### config.mk
export PLATFORM = ihp-sg13g2
export DESIGN_NAME = if_prefetch_flat
export DESIGN_NICKNAME = d
export VERILOG_FILES = /design/src/rtl/if_prefetch_pkg.sv /design/src/rtl/if_prefetch_if.sv /design/src/rtl/if_prefetch_fetch_fifo.sv /design/src/rtl/if_prefetch.sv /design/src/flat_wrapper.sv
export SDC_FILE = /design/constraint.sdc
export NUM_CORES = 1
export LEC_CHECK = 0
export ABC_CLOCK_PERIOD_IN_PS = 2300
export BUFFER_PORTS_ARGS = -buffer_cell sg13g2_buf_2
export CORE_MARGIN = 20
export CORE_UTILIZATION = 25
export DETAILED_ROUTE_END_ITERATION = 12
export GPL_ROUTABILITY_DRIVEN = 0
export PLACE_DENSITY = 0.47
export SLEW_MARGIN = 20
export SYNTH_ARGS = -nofsm -noshare
export SYNTH_HDL_FRONTEND = slang
export SYNTH_SLANG_ARGS = --single-unit
### constraint.sdc
create_clock -name clk_i -period 2.3 [get_ports clk_i]
set_input_delay 0 -clock clk_i [delete_from_list [all_inputs] [get_ports clk_i]]
set_output_delay 0 -clock clk_i [all_outputs]
set_load 0.01 [all_outputs]
### src/rtl/if_prefetch_pkg.sv
// rtl/if_prefetch_pkg.sv - shared widths, constants and anomaly rule for the fetch stage
package if_prefetch_pkg;

    localparam int          INST_WIDTH       = 32;
    localparam int          SYS_ADDR_SPACE   = 32;
    localparam logic [31:0] INST_NOP         = 32'h0000_0013;
    localparam logic [31:0] RESET_PC_DEFAULT = 32'h0000_0000;

    // Only 32-bit encodings at word-aligned addresses that fetched cleanly are trusted.
    function automatic logic is_anomaly(input logic [1:0] inst_lo,
                                        input logic [1:0] pc_lo,
                                        input logic       bus_err);
        return (inst_lo != 2'b11) || (pc_lo != 2'b00) || bus_err;
    endfunction

endpackage

### src/rtl/if_prefetch_if.sv
// rtl/if_prefetch_if.sv - request/response instruction memory port
interface if_prefetch_if #(
    parameter int ADDR_W = 32,
    parameter int INST_W = 32
);
    logic              mem_req;
    logic [ADDR_W-1:0] mem_addr;
    logic              mem_gnt;
    logic              mem_rvalid;
    logic [INST_W-1:0] mem_rdata;
    logic              mem_err;

    modport master (
        output mem_req, mem_addr,
        input  mem_gnt, mem_rvalid, mem_rdata, mem_err
    );

    modport slave (
        input  mem_req, mem_addr,
        output mem_gnt, mem_rvalid, mem_rdata, mem_err
    );
endinterface

### src/rtl/if_prefetch_fetch_fifo.sv
// rtl/if_prefetch_fetch_fifo.sv - synchronous FIFO with flush, occupancy count and registered head
module if_prefetch_fetch_fifo #(
    parameter  int WIDTH = 8,
    parameter  int DEPTH = 4,
    localparam int CNT_W = $clog2(DEPTH + 1)
) (
    input  logic             clk,
    input  logic             rst,
    input  logic             push,
    input  logic [WIDTH-1:0] push_data,
    input  logic             pop,
    input  logic             flush,
    output logic             full,
    output logic             empty,
    output logic [CNT_W-1:0] count,
    output logic [WIDTH-1:0] head
);
    localparam int PTR_W = (DEPTH > 1) ? $clog2(DEPTH) : 1;

    logic [WIDTH-1:0] mem [DEPTH];
    logic [PTR_W-1:0] rd_ptr;
    logic [PTR_W-1:0] wr_ptr;
    logic             do_push;
    logic             do_pop;

    function automatic logic [PTR_W-1:0] next_ptr(input logic [PTR_W-1:0] p);
        return (p == PTR_W'(DEPTH - 1)) ? '0 : p + PTR_W'(1);
    endfunction

    assign full    = (count == CNT_W'(DEPTH));
    assign empty   = (count == '0);
    assign do_push = push && !full;
    assign do_pop  = pop && !empty;
    assign head    = mem[rd_ptr];

    always_ff @(posedge clk) begin
        if (rst || flush) begin
            rd_ptr <= '0;
            wr_ptr <= '0;
            count  <= '0;
        end else begin
            if (do_push) wr_ptr <= next_ptr(wr_ptr);
            if (do_pop)  rd_ptr <= next_ptr(rd_ptr);
            count <= count + CNT_W'(do_push) - CNT_W'(do_pop);
        end
    end

    always_ff @(posedge clk) begin
        if (!rst && !flush && do_push) mem[wr_ptr] <= push_data;
    end

endmodule

### src/rtl/if_prefetch.sv
// rtl/if_prefetch.sv - instruction fetch stage with in-order prefetch queue and redirect flush
module if_prefetch
    import if_prefetch_pkg::*;
#(
    parameter int                ADDR_W          = SYS_ADDR_SPACE,
    parameter int                INST_W          = INST_WIDTH,
    parameter int                DEPTH           = 4,
    parameter int                MAX_OUTSTANDING = 2,
    parameter logic [ADDR_W-1:0] RESET_PC        = ADDR_W'(RESET_PC_DEFAULT)
) (
    input  logic               clk_i,
    input  logic               rst_i,
    input  logic               stall_i,
    input  logic               pc_we_i,
    input  logic [ADDR_W-1:0]  pc_i,
    if_prefetch_if.master      mem,
    output logic               valid_o,
    output logic [INST_W-1:0]  inst_o,
    output logic [ADDR_W-1:0]  pc_o,
    output logic               anomaly_o
);
    localparam int OW      = $clog2(MAX_OUTSTANDING + 1);
    localparam int QCW     = $clog2(DEPTH + 1);
    localparam int ENTRY_W = ADDR_W + INST_W + 1;

    logic [ADDR_W-1:0]  fetch_pc;
    logic [OW-1:0]      drop_cnt;
    logic [OW-1:0]      outstanding;
    logic               a_full;
    logic               a_empty;
    logic [ADDR_W-1:0]  a_head;

    logic               q_full;
    logic               q_empty;
    logic [QCW-1:0]     q_count;
    logic [ENTRY_W-1:0] q_head;
    logic [ADDR_W-1:0]  head_pc;
    logic [INST_W-1:0]  head_inst;
    logic               head_err;

    logic               grant;
    logic               resp;
    logic               q_push;
    logic               q_pop;
    logic               credit_ok;

    // Credits count buffered entries plus responses that will still be kept.
    assign credit_ok = (32'(q_count) + 32'(outstanding) - 32'(drop_cnt)) < 32'(DEPTH);

    assign mem.mem_req  = !rst_i && !pc_we_i && !a_full && credit_ok;
    assign mem.mem_addr = fetch_pc;
    assign grant        = mem.mem_req && mem.mem_gnt;
    assign resp         = mem.mem_rvalid;

    assign q_push = resp && (drop_cnt == '0) && !pc_we_i;
    assign {head_pc, head_inst, head_err} = q_head;

    assign valid_o   = !q_empty && !pc_we_i;
    assign q_pop     = valid_o && !stall_i;
    assign inst_o    = q_empty ? INST_W'(INST_NOP) : head_inst;
    assign pc_o      = q_empty ? fetch_pc : head_pc;
    assign anomaly_o = valid_o && is_anomaly(head_inst[1:0], head_pc[1:0], head_err);

    // Address queue survives redirects: dropped responses still retire their entry.
    if_prefetch_fetch_fifo #(
        .WIDTH (ADDR_W),
        .DEPTH (MAX_OUTSTANDING)
    ) u_addr_q (
        .clk       (clk_i),
        .rst       (rst_i),
        .push      (grant),
        .push_data (fetch_pc),
        .pop       (resp),
        .flush     (1'b0),
        .full      (a_full),
        .empty     (a_empty),
        .count     (outstanding),
        .head      (a_head)
    );

    if_prefetch_fetch_fifo #(
        .WIDTH (ENTRY_W),
        .DEPTH (DEPTH)
    ) u_inst_q (
        .clk       (clk_i),
        .rst       (rst_i),
        .push      (q_push),
        .push_data ({a_head, mem.mem_rdata, mem.mem_err}),
        .pop       (q_pop),
        .flush     (pc_we_i),
        .full      (q_full),
        .empty     (q_empty),
        .count     (q_count),
        .head      (q_head)
    );

    always_ff @(posedge clk_i) begin
        if (rst_i) begin
            fetch_pc <= RESET_PC;
            drop_cnt <= '0;
        end else if (pc_we_i) begin
            fetch_pc <= pc_i;
            drop_cnt <= outstanding - OW'(resp);
        end else begin
            if (grant)                     fetch_pc <= fetch_pc + ADDR_W'(4);
            if (resp && (drop_cnt != '0))  drop_cnt <= drop_cnt - OW'(1);
        end
    end

    always_ff @(posedge clk_i) begin
        if (!rst_i) begin
            assert (!(q_push && q_full));
            assert (!(resp && a_empty));
        end
    end

endmodule

### src/flat_wrapper.sv
// flat-port wrapper written by rule: the top's interface ports become plain ports
module if_prefetch_flat import if_prefetch_pkg::*;
#(
    parameter int                ADDR_W          = SYS_ADDR_SPACE,
    parameter int                INST_W          = INST_WIDTH,
    parameter int                DEPTH           = 4,
    parameter int                MAX_OUTSTANDING = 2,
    parameter logic [ADDR_W-1:0] RESET_PC        = ADDR_W'(RESET_PC_DEFAULT)
)
  (clk_i, rst_i, stall_i, pc_we_i, pc_i, valid_o, inst_o, pc_o, anomaly_o, mem_mem_req, mem_mem_addr, mem_mem_gnt, mem_mem_rvalid, mem_mem_rdata, mem_mem_err);
  if_prefetch_if #(.ADDR_W(ADDR_W), .INST_W(INST_W)) mem_i ();
  input  logic clk_i;
  input  logic rst_i;
  input  logic stall_i;
  input  logic pc_we_i;
  input  logic [ADDR_W-1:0] pc_i;
  output logic valid_o;
  output logic [INST_W-1:0] inst_o;
  output logic [ADDR_W-1:0] pc_o;
  output logic anomaly_o;
  output wire logic [$bits(mem_i.mem_req)-1:0] mem_mem_req;
  output wire logic [$bits(mem_i.mem_addr)-1:0] mem_mem_addr;
  input wire logic [$bits(mem_i.mem_gnt)-1:0] mem_mem_gnt;
  input wire logic [$bits(mem_i.mem_rvalid)-1:0] mem_mem_rvalid;
  input wire logic [$bits(mem_i.mem_rdata)-1:0] mem_mem_rdata;
  input wire logic [$bits(mem_i.mem_err)-1:0] mem_mem_err;
  assign mem_mem_req = mem_i.mem_req;
  assign mem_mem_addr = mem_i.mem_addr;
  assign mem_i.mem_gnt = mem_mem_gnt;
  assign mem_i.mem_rvalid = mem_mem_rvalid;
  assign mem_i.mem_rdata = mem_mem_rdata;
  assign mem_i.mem_err = mem_mem_err;
  if_prefetch #(.ADDR_W(ADDR_W), .INST_W(INST_W), .DEPTH(DEPTH), .MAX_OUTSTANDING(MAX_OUTSTANDING), .RESET_PC(RESET_PC)) u_core (.clk_i(clk_i), .rst_i(rst_i), .stall_i(stall_i), .pc_we_i(pc_we_i), .pc_i(pc_i), .mem(mem_i), .valid_o(valid_o), .inst_o(inst_o), .pc_o(pc_o), .anomaly_o(anomaly_o));
endmodule
# Yosys cells after proc, flatten, opt, wreduce, memory -nomap -nowiden
# Memory sizes are Yosys's and may differ from the RTL's. A register that Yosys moved wholly into a read port is not among the register bits.
# Cells that the tools add are included.
[op_classes]
eq_ne = 5
add_sub_neg = 13
mux = 18
n_reduce_logical = 33
n_lt_le_gt_ge = 1
[ops]
columns = ["cell", "count"]
rows = [
  ["$mux W32", 4],
  ["$add A32 B3 Y32 const B", 1],
  ["$lt A32 B3 Y1 const B", 1],
  ["$sub A32 B2 Y32", 1],
  ["$logic_and A1 B1 Y1", 16],
  ["$mux W2", 6],
  ["$mux W1", 8],
  ["$reduce_bool A2 Y1", 4],
  ["$logic_not A1 Y1", 7],
  ["$eq A2 B2 Y1 const B", 3],
  ["$add A2 B1 Y2 const B", 2],
  ["$add A3 B2 Y4", 1],
  ["$logic_not A2 Y1", 2],
  ["$sub A2 B1 Y2", 2],
  ["$add A3 B1 Y3", 1],
  ["$eq A3 B3 Y1 const B", 1],
  ["$logic_not A3 Y1", 1],
  ["$logic_or A1 B1 Y1", 3],
  ["$sub A3 B1 Y3", 1],
  ["$add A1 B1 Y1 const B", 2],
  ["$add A2 B1 Y2", 1],
  ["$ne A2 B2 Y1 const B", 1],
  ["$sub A2 B1 Y2 const B", 1],
]
[word_totals]
out_inout_bits = 99
ramBits = 324
word_cells = 80
ff_bits = 45
mem_count = 2
input_bits = 71
[mem_list]
columns = ["name", "words", "width", "read_ports", "rd_ports_with_merged_regs", "wr", "line", "text"]
rows = [
  ["u_core.u_inst_q.mem", 4, 65, 1, 1, 1, "if_prefetch_fetch_fifo.sv:20", "logic [WIDTH-1:0] mem [DEPTH];"],
  ["u_core.u_addr_q.mem", 2, 32, 1, 1, 1, "if_prefetch_fetch_fifo.sv:20", ""],
]

# Logic depth before layout (Yosys ltp)
# Gate-level depths: netlist of the first run.
[logic_depth]
word_depth = 9
depth_mapped = 12
ltp_nobuf = 7

# Cells and area by module
# Synthesis of the first run repeated with hierarchy kept, for this count alone.
[unflattened]
cells_unflattened = 1281
hier_area_um2 = 32512.0
[modules_own_cells]
columns = ["mod", "instances", "seq_area_each_um2", "cells_each", "area_each_um2"]
rows = [
  ["if_prefetch_fetch_fifo (u_core.u_inst_q)", 1, 13178.0, 685, 21498.8],
  ["if_prefetch_fetch_fifo (u_core.u_addr_q)", 1, 3380.2, 205, 5651.9],
  ["if_prefetch", 1, 1665.6, 391, 5361.3],
]

# Worst setup path after synthesis of the first run
# No wires, ideal clock.
[synth_timing]
kind = "register to register"
from = "register u_core.u_addr_q.count[1]"
to = "memory u_core.u_addr_q.mem[0][26] in the netlist's numbering"
required_time_ns = 2.178
stages_incl_launch_ff = 13
setup_ns = 0.122
slack_ns = 0.686
path_buffers = 5
arrival_time_ns = 1.492
synth_period_minus_slack_ns = 1.614
cell_sequence = "dfrbpq_1 > buf_8 > xnor2_1 > or3_1 > buf_8 > nand4_1 > mux2_1 > buf_8 > a21oi_2 > nor2b_2 > buf_8 > buf_16 > mux2_1"
[synth_via]
elab_chain_len = 9
elab_cells_between_ends = 12
classes_between = "2 x add/sub; 1 x order compare; 1 x eq/ne; 2 x mux; 6 x reduce/logical"
[synth_rtl]
columns = ["item", "line", "text"]
rows = [
  ["from (decl)", "if_prefetch_fetch_fifo.sv:15", "output logic [CNT_W-1:0] count,"],
  ["from (signal assigned)", "if_prefetch_fetch_fifo.sv:44", "count <= count + CNT_W'(do_push) - CNT_W'(do_pop);"],
  ["$add A3 B2 Y4 / $eq A2 B2 Y1 (equally long branches)", "if_prefetch.sv:48, if_prefetch_fetch_fifo.sv:30", ""],
  ["$sub A32 B2 Y32 / $logic_not A1 Y1 (equally long branches)", "if_prefetch.sv:48, if_prefetch_fetch_fifo.sv:32, if_prefetch.sv:50", ""],
  ["$lt A32 B3 Y1 / $logic_and A1 B1 Y1 (equally long branches)", "if_prefetch.sv:48, if_prefetch.sv:50", ""],
  ["$logic_and A1 B1 Y1", "if_prefetch.sv:50", "assign mem.mem_req = !rst_i && !pc_we_i && !a_full && credit_ok;"],
  ["$logic_and A1 B1 Y1", "if_prefetch.sv:52", "assign grant = mem.mem_req && mem.mem_gnt;"],
  ["$logic_and A1 B1 Y1 (*)", "if_prefetch_fetch_fifo.sv:32", "assign do_push = push && !full;"],
  ["$logic_and A1 B1 Y1 (*)", "if_prefetch_fetch_fifo.sv:49", "if (!rst && !flush && do_push) mem[wr_ptr] <= push_data;"],
  ["$mux W1 (*)", "if_prefetch_fetch_fifo.sv:49", ""],
  ["$mux W1 (implied by the code) (*)", "if_prefetch_fetch_fifo.sv:49", ""],
  ["to (decl)", "if_prefetch_fetch_fifo.sv:20", ""],
]
# Every way passes the cells marked *; elsewhere a longest branch is shown, timed or not.

# Worst setup path after layout of the first run
[layout_timing]
from = "register u_core.u_inst_q.count[1]"
to = "memory u_core.u_addr_q.mem[1][18] in the netlist's numbering"
[layout_via]
elab_chain_len = 9
[layout_rtl]
columns = ["item", "line", "text"]
rows = [
  ["from (decl)", "if_prefetch_fetch_fifo.sv:15", ""],
  ["from (signal assigned)", "if_prefetch_fetch_fifo.sv:44", ""],
  ["$add A3 B2 Y4", "if_prefetch.sv:48", "assign credit_ok = (32'(q_count) + 32'(outstanding) - 32'(drop_cnt)) < 32'(DEPTH);"],
  ["$sub A32 B2 Y32", "if_prefetch.sv:48", ""],
  ["$lt A32 B3 Y1", "if_prefetch.sv:48", ""],
  ["$logic_and A1 B1 Y1", "if_prefetch.sv:50", ""],
  ["$logic_and A1 B1 Y1", "if_prefetch.sv:52", ""],
  ["$logic_and A1 B1 Y1", "if_prefetch_fetch_fifo.sv:32", ""],
  ["$logic_and A1 B1 Y1", "if_prefetch_fetch_fifo.sv:49", ""],
  ["$mux W1", "if_prefetch_fetch_fifo.sv:49", ""],
  ["$mux W1 (implied by the code)", "if_prefetch_fetch_fifo.sv:49", ""],
]
# No other way between the ends.

==> results.tsv, run 1 <==
stage	metric	value	unit
finish	Post-layout nets	2246	
timing	Max Fclk	491	MHz
setup_path	CP max FO	8	
clocking	Num Clock Sinks	372	
routing	drt drc	0	
timing	final hold slack	0.0663	ns
grt	largest net degree at the start of global routing	9	
finish	Fill cells	8419	
placement	Port Buffers	169	
clocking	clock transition at the registers of the reported paths	0.03	ns
grt	antenna violations before repair	0	
finish	ratio of cells with drive above 1 in the final layout	12.0	%
timing	Worst Tran Pin Value	0.475	ns
setup_path	Worst path max stage delay	0.27	ns
pwr	pwr dens	421	nW/µm²
pwr	Comb power frac	8.8	%
floorplanning	Die ar.	161000	µm²
routing	ANT nets after route	0	
setup_path	Worst path slowest cell	dfrbpq_1	
clocking	clk root buf	buf_16	
pwr	clock share of power	33.2	%
routing	initial drt markers	364	
pwr	Power Total	16.9	mW
clocking	CTS tree	done	
setup_path	critical path class	register to register	
floorplanning	row count	95	
min_path	Hold Crit Class	input port to register	
routing	vias	12400	
timing	Final Setup Violations	0	
timing	RSZ-0062 raised after global routing	no	
timing	final hold vios	0	
pwr	Max IR drop VDD	5.96	mV
synthesis	post-synthesis sequential area ratio	55.7	%
timing	Final Max Tran Viols	0	
pwr	Psw	2.84	mW
setup_path	CP dominant cell by count	buf_1	
routing	DR pass1 iterations	4	
setup_path	CP Cell Sequence	xnor2_1 -> or3_1 -> a221oi_1 -> nor3_1 -> a21oi_2 -> buf_1 -> nand2_1 -> buf_2 -> buf_1 -> mux2_1	
synthesis	Synth Register Bits	372	
clocking	clock buffer depth	3	
finish	Non-Filler Instances	2176	
setup_path	Worst EP required	2.46	ns
run	maxcap violations	0	
synthesis	Synth cell types	36	
grt	Global Route Usage Sum	5.50	%
timing	Max-slew headroom	81.1	%
timing	Final Critical Period	2.03	ns
timing	setup TNS	0	ns
routing	drt wl/cell	31.5	µm
finish	P&R area growth vs syn	22.9	%
floorplanning	# IOs	170	
floorplanning	Initial Utilization	25.2	%
synthesis	Syn Area/Cell	21.7	µm²
synthesis	Post-Synthesis Cells	1510	
setup_path	Worst setup SP type	register	
pwr	Leak	5820	nW
finish	most frequent cells in the layout	dfrbpq_1 (372), tiehi (372), mux2_1 (236)	
timing	Tcrit/Tclk final	88.5	%
timing	max-fanout violation count	0	
finish	n_diodes	0	
synthesis	Mapped Area	32700	µm²
clocking	H-tree levels	3	
placement	DP Cell Count	2050	
floorplanning	Core Region	130000	µm²
floorplanning	die width	402	µm
grt	remaining global-route overflow	0	
routing	drt total wl	68.6	mm
routing	vias per cell	5.72	
outcome	status	finished clean	
clocking	worst skew pair latency	0.29	ns
synthesis	synth warn	1	
pwr	Sw Share	16.8	%
floorplanning	Die Span Y	402	µm
pwr	Seq pwr share	58.1	%
floorplanning	# Taps	0	
grt	global-route wire length before repair	102	mm
pwr	Pint	14.1	mW
setup_path	CP arrival	2.20	ns
timing	Worst Skew	0.00989	ns
clocking	CTS buffer count	56	
clocking	Post-CTS Setup Bufs	0	
grt	vias in the first global route	13700	
setup_path	CP endpoint kind	register	
placement	DP HPWL	52.3	mm
==> registers in the layout, summed over array words and instances, names as in the netlist, named ones only <==
signal and flops:
u_core.u_addr_q.wr_ptr 1, u_core.drop_cnt 2, u_core.u_addr_q.rd_ptr 1, u_core.u_inst_q.count 3, u_core.u_inst_q.mem 260, u_core.u_inst_q.wr_ptr 2
u_core.u_addr_q.mem 64, u_core.u_inst_q.rd_ptr 2, u_core.u_addr_q.count 2, u_core.mem.mem_addr 32
==> area by class of cell <==
type,count,area [µm²],share of cell area (%)
Multi-Input combinational cell,958,12700,31.6
Inverter,19,103,0.257
Clock buffer,58,2610,6.49
Tie cell,372,2700,6.71
Sequential cell,372,18200,45.3
Clock inverter,1,5.44,0.0135
Timing Repair Buffer,396,3860,9.61
==> power by group through the flow <==
stage / logic (mW) / clock network [mW] / registers (mW)
CTS: 1.51 / 5.73 / 9.84
global placement: 1.42 / 0 / 9.90
global route: 1.65 / 5.96 / 9.88
floorplan: 1.07 / 0 / 9.80
finish: 1.48 / 5.61 / 9.83
detailed placement: 1.42 / 0 / 9.91
==> final timing paths <==
kind / startpoint / to / slack (ns) / depth (start not counted)
worst max register to register: u_core.u_inst_q.count[1]$_SDFF_PP0_ / u_core.u_addr_q.mem[1][18]$_DFFE_PP_ / 0.27 / 10
worst min register to register: u_core.u_inst_q.mem[3][43]$_DFFE_PP_ / u_core.u_inst_q.mem[3][43]$_DFFE_PP_ / 0.28 / 2
worst max-delay path: u_core.u_inst_q.count[1]$_SDFF_PP0_ / u_core.u_addr_q.mem[1][18]$_DFFE_PP_ / 0.27 / 10
worst min-delay path: rst_i / u_core.mem.mem_addr[14]$_SDFFE_PP0P_ / 0.07 / 3
==> repair_timing <==
action | 4_1_cts | 5_1_grt
setup endpoints to repair | 0 | 4
gates resized for setup | 0 | 1
hold buffers | 67 | 0
endpoints found under the hold margin | 166 | 0
==> worst max-delay path, delay by kind of cell, from the launching register on <==
family                 cells  cell delay, ns
flip-flops                 1            0.27
AO/OA/AOI/OAI              2            0.21
buffers and inverters      3            0.52
AND/OR/NAND/NOR            3            0.49
XOR/XNOR                   1            0.23
multiplexers               1            0.19
==> routing by layer <==
layer	vias to the layer above	wire (µm)	track usage [%]
Metal1	6631	-	-
Metal4	0	517	0
Metal5	-	0	0
Metal3	75	33600	9.88
Metal2	5731	34500	12.3
==> per-stage QoR <==
step | setup WS [ns] | utilization (%) | instance area (µm²)
floorplan | 0.686 | - | 35400
global placement | 0.293 | 28.1 | 36500
detailed placement | 0.235 | 28.1 | 36500
CTS | 0.104 | 31.0 | 40200
global route | 0.0330 | 31.0 | 40200
finish | 0.265 | 31.0 | 40200
==> Yosys cell counts, drive strengths merged <==
cell type  number  area [µm²]
dfrbpq        372       18200
mux2          236        4280
buf           160        1680
a21oi         145        1330
nand2         104         758
nor2          104         755
o21ai          86         780
nor2b          71         648
mux4           65        2480
inv            19         103
nand3          18         163
nor3           15         136
a21o           13         165
xnor2          13         189
and2           12         109
nor4           11         131
a221oi          8         116
a22oi           8        86.8
and3            8         102
nand4           8        87.1
or2             8        72.6
and4            7         102
nand2b          5        45.4
xor2            4        58.1
nand3b          3        38.1
or3             3        38.1
or4             3        43.5
tiehi           1        7.26
==> cells by family (layout without fill, tap and decap cells) <==
group / Yosys count / in the layout / share of synthesized area, %
compound gates: 260 / 260 / 7.56
xor+xnor: 17 / 17 / 0.754
buf+inv: 179 / 474 / 5.45
flops: 372 / 372 / 55.7
mux: 301 / 301 / 20.7
other cells: 1 / 372 / 0.0222
simple gates: 380 / 380 / 9.86
No activity file was read; power rests on OpenSTA's default activity.
==> inputs of run 2 (changes only) <==
- PLACE_DENSITY: 0.47 -> 0.48
- SYNTH_HIERARCHICAL: default -> 1
==> run 2 against run 1 <==
Against the previous run:
- combinational power fell by 23%
- clock skew is 0.0030 ns higher
- global-route usage hardly changed
- critical path type unchanged
- design area up 0.15%
- largest cell class unchanged
==> results.tsv, run 2 <==
stage	metric	value	unit	change
synthesis	Post-Synthesis Cells	1280		-15%
routing	drt drc	0		unchanged
timing	Max Fclk	499	MHz	+1.5%
pwr	Max IR drop VDD	7.35	mV	+23%
setup_path	cell count of the worst reg-to-reg path	13		+3
pwr	Sw Share	16.2	%	-0.58 points
floorplanning	Die ar.	160000	µm²	-0.60%
grt	global-route wire length before repair	101	mm	-1.6%
timing	Final Max Tran Viols	0		unchanged
setup_path	R2R setup slack	0.30	ns	+0.03 ns
timing	max-fanout violation count	0		unchanged
routing	ANT nets after route	0		unchanged
clocking	clk root buf	buf_16		
routing	Metal3 routed WL	32.3	mm	-4.0%
finish	P&R area growth vs syn	23.9	%	
floorplanning	# Taps	0		unchanged
floorplanning	Core Region	128000	µm²	-1.4%
clocking	clock buffer depth	3		unchanged
finish	leading cell type in the layout, fill and taps excluded	mux2_1		
pwr	Pint	13.6	mW	-3.5%
pwr	clock share of power	34.6	%	+1.4 points
timing	Max-slew headroom	84.2	%	+3.1 points
floorplanning	die width	401	µm	-0.30%
clocking	CTS buffer count	56		unchanged
run	maxcap violations	0		unchanged
finish	max reg flops	260		unchanged
floorplanning	Die Span Y	401	µm	-0.30%
routing	vias per cell	5.70		-0.23%
finish	ratio of cells with drive above 1 in the final layout	13.8	%	+1.8 points
setup_path	Worst path max stage delay	0.26	ns	about the same
timing	Final Critical Period	2.00	ns	-0.0299 ns
timing	RSZ-0062 raised after global routing	no		
setup_path	critical path class	register to register		
pwr	Seq pwr share	58.4	%	+0.3 points
finish	most frequent cells in the layout	mux2_1 (392), dfrbpq_1 (372), tiehi (372)		
pwr	Psw	2.63	mW	-7.4%
pwr	Leak	5730	nW	-1.6%
placement	placed cell areas	36600	µm²	+0.26%
placement	DP HPWL	52.3	mm	about the same
clocking	H-tree levels	3		unchanged
outcome	status	finished clean		
finish	Fill cells	8152		-3.2%
timing	Worst Tran Pin Value	0.397	ns	-0.0778 ns
routing	drt total wl	68.7	mm	about the same
floorplanning	Initial Utilization	25.4	%	+0.20 points
clocking	worst skew pair latency	0.29	ns	about the same
routing	DR pass1 iterations	4		unchanged
synthesis	synth warn	6		+5
finish	n_diodes	0		unchanged
timing	Worst Skew	0.0129	ns	+0.00299 ns
timing	Tcrit/Tclk final	87.2	%	-1.3 points
setup_path	Worst path slowest cell	nand4_1		
routing	Metal4 routed wirelength	284	µm	-45%
setup_path	CP top delay family	simple AND/OR/NAND/NOR gates		
min_path	worst hold stages	3		unchanged
clocking	CTS tree	done		
floorplanning	row count	94		-1.1%
synthesis	Mapped Area	32500	µm²	-0.67%
routing	initial drt markers	396		+8.8%
min_path	Hold Crit Class	input port to register		
pwr	pwr dens	403	nW/µm²	-4.3%
setup_path	CP max FO	8		unchanged
finish	design area	40300	µm²	+0.15%
min_path	WHS Endpoint	u_core/drop_cnt[0]$_SDFFE_PP0P_		
setup_path	CP endpoint kind	register		
finish	Largest Register	u_core/u_inst_q/mem		
grt	antenna violations before repair	0		unchanged
setup_path	CP Buf/Inv Count	5		+2
setup_path	Worst EP required	2.47	ns	about the same
clocking	clock transition at the registers of the reported paths	0.03	ns	about the same
routing	WL Metal2	36.1	mm	+4.8%
synthesis	Syn Area/Cell	25.4	µm²	+17%
timing	final hold vios	0		unchanged
setup_path	RR Startpoint	u_core/u_addr_q/count[1]$_SDFF_PP0_		
floorplanning	# IOs	170		unchanged
routing	drt wl/cell	34.7	µm	+10%
placement	Port Buffers	169		unchanged
setup_path	CP Cell Sequence	buf_1 -> nand2b_2 -> inv_4 -> nor3_1 -> nand2_1 -> a221oi_1 -> nor2_1 -> nor2_1 -> buf_1 -> nand4_1 -> buf_4 -> buf_4 -> mux2_1		
grt	Global Route Usage Sum	5.54	%	+0.037 points
pwr	Comb power frac	7.0	%	-1.8 points
timing	Final Setup Violations	0		unchanged
grt	vias in the first global route	12600		-8.0%
grt	largest net degree at the start of global routing	9		unchanged
timing	setup TNS	0	ns	unchanged
min_path	HP Start	pc_we_i		
grt	remaining global-route overflow	0		unchanged
finish	Post-layout nets	2051		-8.7%
setup_path	r2r endpoint	u_core/u_addr_q/mem[1][1]$_DFFE_PP_		
setup_path	CP arrival	2.17	ns	-0.03 ns
setup_path	Worst setup SP type	register		
routing	vias	11300		-9.2%
clocking	Num Clock Sinks	372		unchanged
==> run 2: worst max path at each step <==
| stage | depth (start not counted) | from | to | slack (ns) |
|---|---|---|---|---|
| 2_1_floorplan | 13 | u_core/u_addr_q/count[1]$_SDFF_PP0_ | u_core/u_addr_q/mem[0][0]$_DFFE_PP_ | 0.37 |
| 3_3_place_gp | 13 | u_core/u_addr_q/count[1]$_SDFF_PP0_ | u_core/u_addr_q/mem[1][3]$_DFFE_PP_ | 0.23 |
| 3_5_place_dp | 13 | u_core/u_addr_q/count[1]$_SDFF_PP0_ | u_core/u_addr_q/mem[1][2]$_DFFE_PP_ | 0.28 |
| 4_1_cts | 13 | u_core/u_addr_q/count[1]$_SDFF_PP0_ | u_core/u_addr_q/mem[1][1]$_DFFE_PP_ | 0.26 |
| 5_1_grt | 13 | u_core/u_addr_q/count[1]$_SDFF_PP0_ | u_core/u_addr_q/mem[1][1]$_DFFE_PP_ | 0.07 |
| 6_report | 13 | u_core/u_addr_q/count[1]$_SDFF_PP0_ | u_core/u_addr_q/mem[1][1]$_DFFE_PP_ | 0.30 |
==> run 2: area by class of cell <==
cell class / count / area (µm²) / area share, %
flip-flops and latches: 372 / 18200 / 45.3
inverters: 19 / 109 / 0.270
multi-input cells: 791 / 12900 / 32.0
tie cells: 374 / 2710 / 6.74
repair buffers: 366 / 3760 / 9.34
clock buffers: 57 / 2590 / 6.42
clock inverters: 1 / 10.9 / 0.0270
==> run 2: repair_timing <==
action	4_1_cts	5_1_grt
endpoints found under the hold margin	165	0
setup buffers	0	0
hold buffers	66	0
gates resized for setup	0	0
==> run 2: power by group through the flow <==
stage	Combinational, mW	Clock [mW]	Sequential, mW
6_report	1.14	5.61	9.48
4_1_cts	1.17	5.71	9.48
5_1_grt	1.27	5.93	9.51
3_3_place_gp	1.08	0	9.55
2_1_floorplan	0.761	0	9.50
3_5_place_dp	1.08	0	9.56
==> run 2: layer usage <==
| metal | GRT usage, % | vias up | share of wire (%) |
|---|---|---|---|
| Metal4 | 0 | 0 | 0.41 |
| Metal2 | 12.9 | 5179 | 53 |
| Metal1 | - | 6041 | - |
| Metal3 | 9.55 | 71 | 47 |
| Metal5 | 0 | - | 0 |
==> run 2: worst register-to-register path, stage delays in order, from the launching register on <==
cell	delay (ns)
dfrbpq_1	0.21
buf_1	0.14
nand2b_2	0.08
inv_4	0.04
nor3_1	0.14
nand2_1	0.09
a221oi_1	0.17
nor2_1	0.09
nor2_1	0.08
buf_1	0.16
nand4_1	0.26
buf_4	0.18
buf_4	0.12
mux2_1	0.14
==> run 2: stage by stage <==
stage / util (%) / hold WS (ns) / std cells / total power [mW] / worst slack, ns
after CTS: 31.5 / 0.00274 / 1980 / 16.4 / 0.260
after floorplan: - / 0.110 / 1650 / 10.3 / 0.375
after global placement: 28.6 / 0.186 / 1856 / 10.6 / 0.232
final: 31.5 / 0.0555 / 1980 / 16.2 / 0.295
after detailed placement: 28.6 / 0.185 / 1856 / 10.6 / 0.285
after global routing: 31.5 / 0.0368 / 1980 / 16.7 / 0.0692
==> inputs of run 3 (changes only) <==
- CORE_ASPECT_RATIO: default -> 0.75
==> run 3 against run 2 <==
Against the previous run:
- clock skew down 0.0058 ns
- via count about the same
- sequential share of layout area down 0.077 points
- combinational power about the same
- clock power about the same
- maximum frequency down 3.8%
- flip-flop and latch count unchanged
- non-clock buffer count up 19
- largest power group unchanged
==> results.tsv, run 3 (same netlist as run 2, synthesis figures left out) <==
stage	metric	value	unit	change
finish	Largest Register	u_core/u_inst_q/mem		
setup_path	R2R setup slack	0.22	ns	-0.08 ns
run	maxcap violations	0		unchanged
routing	WL Metal2	36.4	mm	+0.63%
clocking	clock buffer depth	3		unchanged
clocking	clock transition at the registers of the reported paths	0.03	ns	about the same
grt	largest net degree at the start of global routing	9		unchanged
finish	Fill cells	8125		-0.33%
placement	DP HPWL	52.9	mm	+1.1%
placement	Port Buffers	169		unchanged
setup_path	CP endpoint kind	register		
finish	design area	40300	µm²	+0.17%
min_path	worst hold stages	5		+2
floorplanning	# IOs	170		unchanged
finish	Post-layout nets	2070		+0.93%
routing	drt drc	0		unchanged
setup_path	CP arrival	2.25	ns	+0.08 ns
setup_path	CP endpoint	u_core/u_addr_q/mem[0][3]$_DFFE_PP_		
floorplanning	die width	456	µm	+14%
pwr	Max IR drop VDD	8.75	mV	+19%
pwr	Sw Share	16.1	%	-0.10 points
finish	n_diodes	0		unchanged
grt	Global Route Usage Sum	5.56	%	+0.027 points
routing	initial drt markers	436		+10%
timing	Worst Tran Pin Value	0.472	ns	+0.0753 ns
grt	remaining global-route overflow	0		unchanged
pwr	Leak	5680	nW	-0.74%
clocking	CTS buffer count	56		unchanged
clocking	worst skew pair latency	0.29	ns	about the same
timing	final hold vios	0		unchanged
timing	Tcrit/Tclk final	90.6	%	+3.4 points
setup_path	CP max FO	8		unchanged
pwr	Psw	2.61	mW	-0.74%
timing	Final Critical Period	2.08	ns	+0.0788 ns
finish	multi-input logic area	12900	µm²	unchanged
setup_path	critical path class	register to register		
timing	setup TNS	0	ns	unchanged
finish	P&R area growth vs syn	24.1	%	
finish	Sequential Area	18200	µm²	unchanged
floorplanning	Core Region	127000	µm²	-0.39%
timing	Final Max Tran Viols	0		unchanged
timing	Max-slew headroom	81.2	%	-3.0 points
timing	Worst Skew	0.00712	ns	-0.00576 ns
floorplanning	Initial Utilization	25.5	%	+0.099 points
clocking	CTS tree	done		
clocking	H-tree levels	3		unchanged
floorplanning	# Taps	0		unchanged
floorplanning	Die ar.	161000	µm²	+0.19%
pwr	pwr dens	402	nW/µm²	-0.29%
clocking	Num Clock Sinks	372		unchanged
routing	ANT nets after route	0		unchanged
placement	placed cell areas	36700	µm²	+0.14%
pwr	clock share of power	34.5	%	about the same
setup_path	RR Startpoint	u_core/u_inst_q/count[1]$_SDFF_PP0_		
finish	ratio of cells with drive above 1 in the final layout	13.6	%	-0.23 points
grt	antenna violations before repair	0		unchanged
setup_path	cell count of the worst reg-to-reg path	10		-3
timing	RSZ-0062 raised after global routing	no		
setup_path	r2r endpoint	u_core/u_addr_q/mem[0][3]$_DFFE_PP_		
routing	drt wl/cell	34.8	µm	+0.33%
timing	Final Setup Violations	0		unchanged
pwr	Pint	13.6	mW	about the same
clocking	Post-CTS Setup Bufs	0		unchanged
floorplanning	Die Span Y	352	µm	-12%
finish	max reg flops	260		unchanged
finish	Util after Layout	31.7	%	+0.18 points
min_path	Hold Crit Class	input port to register		
setup_path	Worst EP required	2.46	ns	about the same
finish	leading cell type in the layout, fill and taps excluded	mux2_1		
routing	Metal4 routed wirelength	643	µm	+130%
timing	max-fanout violation count	0		unchanged
setup_path	crit path launch	u_core/u_inst_q/count[1]$_SDFF_PP0_		
pwr	Comb power frac	7.0	%	about the same
outcome	status	finished clean		
timing	Max Fclk	480	MHz	-3.8%
floorplanning	row count	81		-14%
routing	vias per cell	5.65		-0.88%
clocking	clk root buf	buf_16		
routing	DR pass1 iterations	4		unchanged
routing	Metal3 routed WL	32.6	mm	+0.95%
setup_path	Worst setup SP type	register		
routing	vias	11300		+0.071%
finish	most frequent cells in the layout	mux2_1 (392), dfrbpq_1 (372), tiehi (372)		
pwr	Seq pwr share	58.5	%	about the same
grt	global-route wire length before repair	101	mm	+0.43%
routing	drt total wl	69.6	mm	+1.3%
grt	vias in the first global route	12700		+0.45%
## run 3: cell count changes in the layout (fill, tap and decap cells not counted)
| cell | before | now |
|---|---|---|
| buf_1 | 97 | 117 |
| buf_4 | 9 | 6 |
| buf_8 | 6 | 2 |
| buf_2 | 188 | 193 |
| dlygate4sd3_1 | 66 | 67 |
## run 3: cell type report
type,count,area share (%)
multi-input cells,791,31.9
repair buffers,385,9.49
inverters,19,0.270
flip-flops and latches,372,45.2
clock buffers,57,6.41
tie cells,374,6.73
clock inverters,1,0.0270
## run 3: how the worst min path moves through the flow
stage / startpoint / endpoint / slack, ns
floorplan: pc_i[0] / u_core/mem.mem_addr[0]$_SDFFE_PP0P_ / 0.11
global placement: pc_i[1] / u_core/mem.mem_addr[1]$_SDFFE_PP0P_ / 0.18
detailed placement: pc_i[1] / u_core/mem.mem_addr[1]$_SDFFE_PP0P_ / 0.19
CTS: stall_i / register / 0.01
global route: stall_i / register / 0.06
finish: stall_i / u_core/u_inst_q/rd_ptr[1]$_SDFFE_PP0P_ / 0.08
## run 3: layer usage
metal   vias to the layer above  part of all wire [%]  global-route usage (%)
Metal1                     6080                     -                       -
Metal2                     5136                    52                    12.8
Metal3                       83                    47                    9.74
Metal4                        0                  0.92                       0
Metal5                        -                     0                       0
## run 3: repair_timing
item,4_1_cts,5_1_grt
endpoints found under the hold margin,168,0
gates resized for setup,0,0
hold buffers,67,0
## run 3: worst max-delay path, cell delays in order (launching register included)
cell      delay (ns)
dfrbpq_1        0.27
xnor2_1         0.13
xnor2_1         0.14
or2_1           0.14
a221oi_1        0.18
nor2_1          0.14
nor2_1          0.15
inv_1           0.08
or4_1           0.36
buf_1           0.21
mux2_1          0.17
## run 3: metrics by stage
step / power, mW / cells / worst slack [ns] / hold WS (ns)
after floorplan: 10.3 / 1650 / 0.375 / 0.110
after global placement: 10.6 / 1874 / 0.235 / 0.181
after detailed placement: 10.6 / 1874 / 0.222 / 0.188
after CTS: 16.3 / 1999 / 0.193 / 0.0130
after global routing: 16.7 / 1999 / 0.0352 / 0.0575
final: 16.2 / 1999 / 0.216 / 0.0834
## run 3: power by group through the flow
stage | Combinational, mW | Clock (mW) | Sequential (mW)
2_1_floorplan | 0.761 | 0 | 9.50
3_3_place_gp | 1.07 | 0 | 9.56
3_5_place_dp | 1.08 | 0 | 9.56
4_1_cts | 1.16 | 5.69 | 9.49
5_1_grt | 1.26 | 5.92 | 9.51
6_report | 1.14 | 5.59 | 9.48
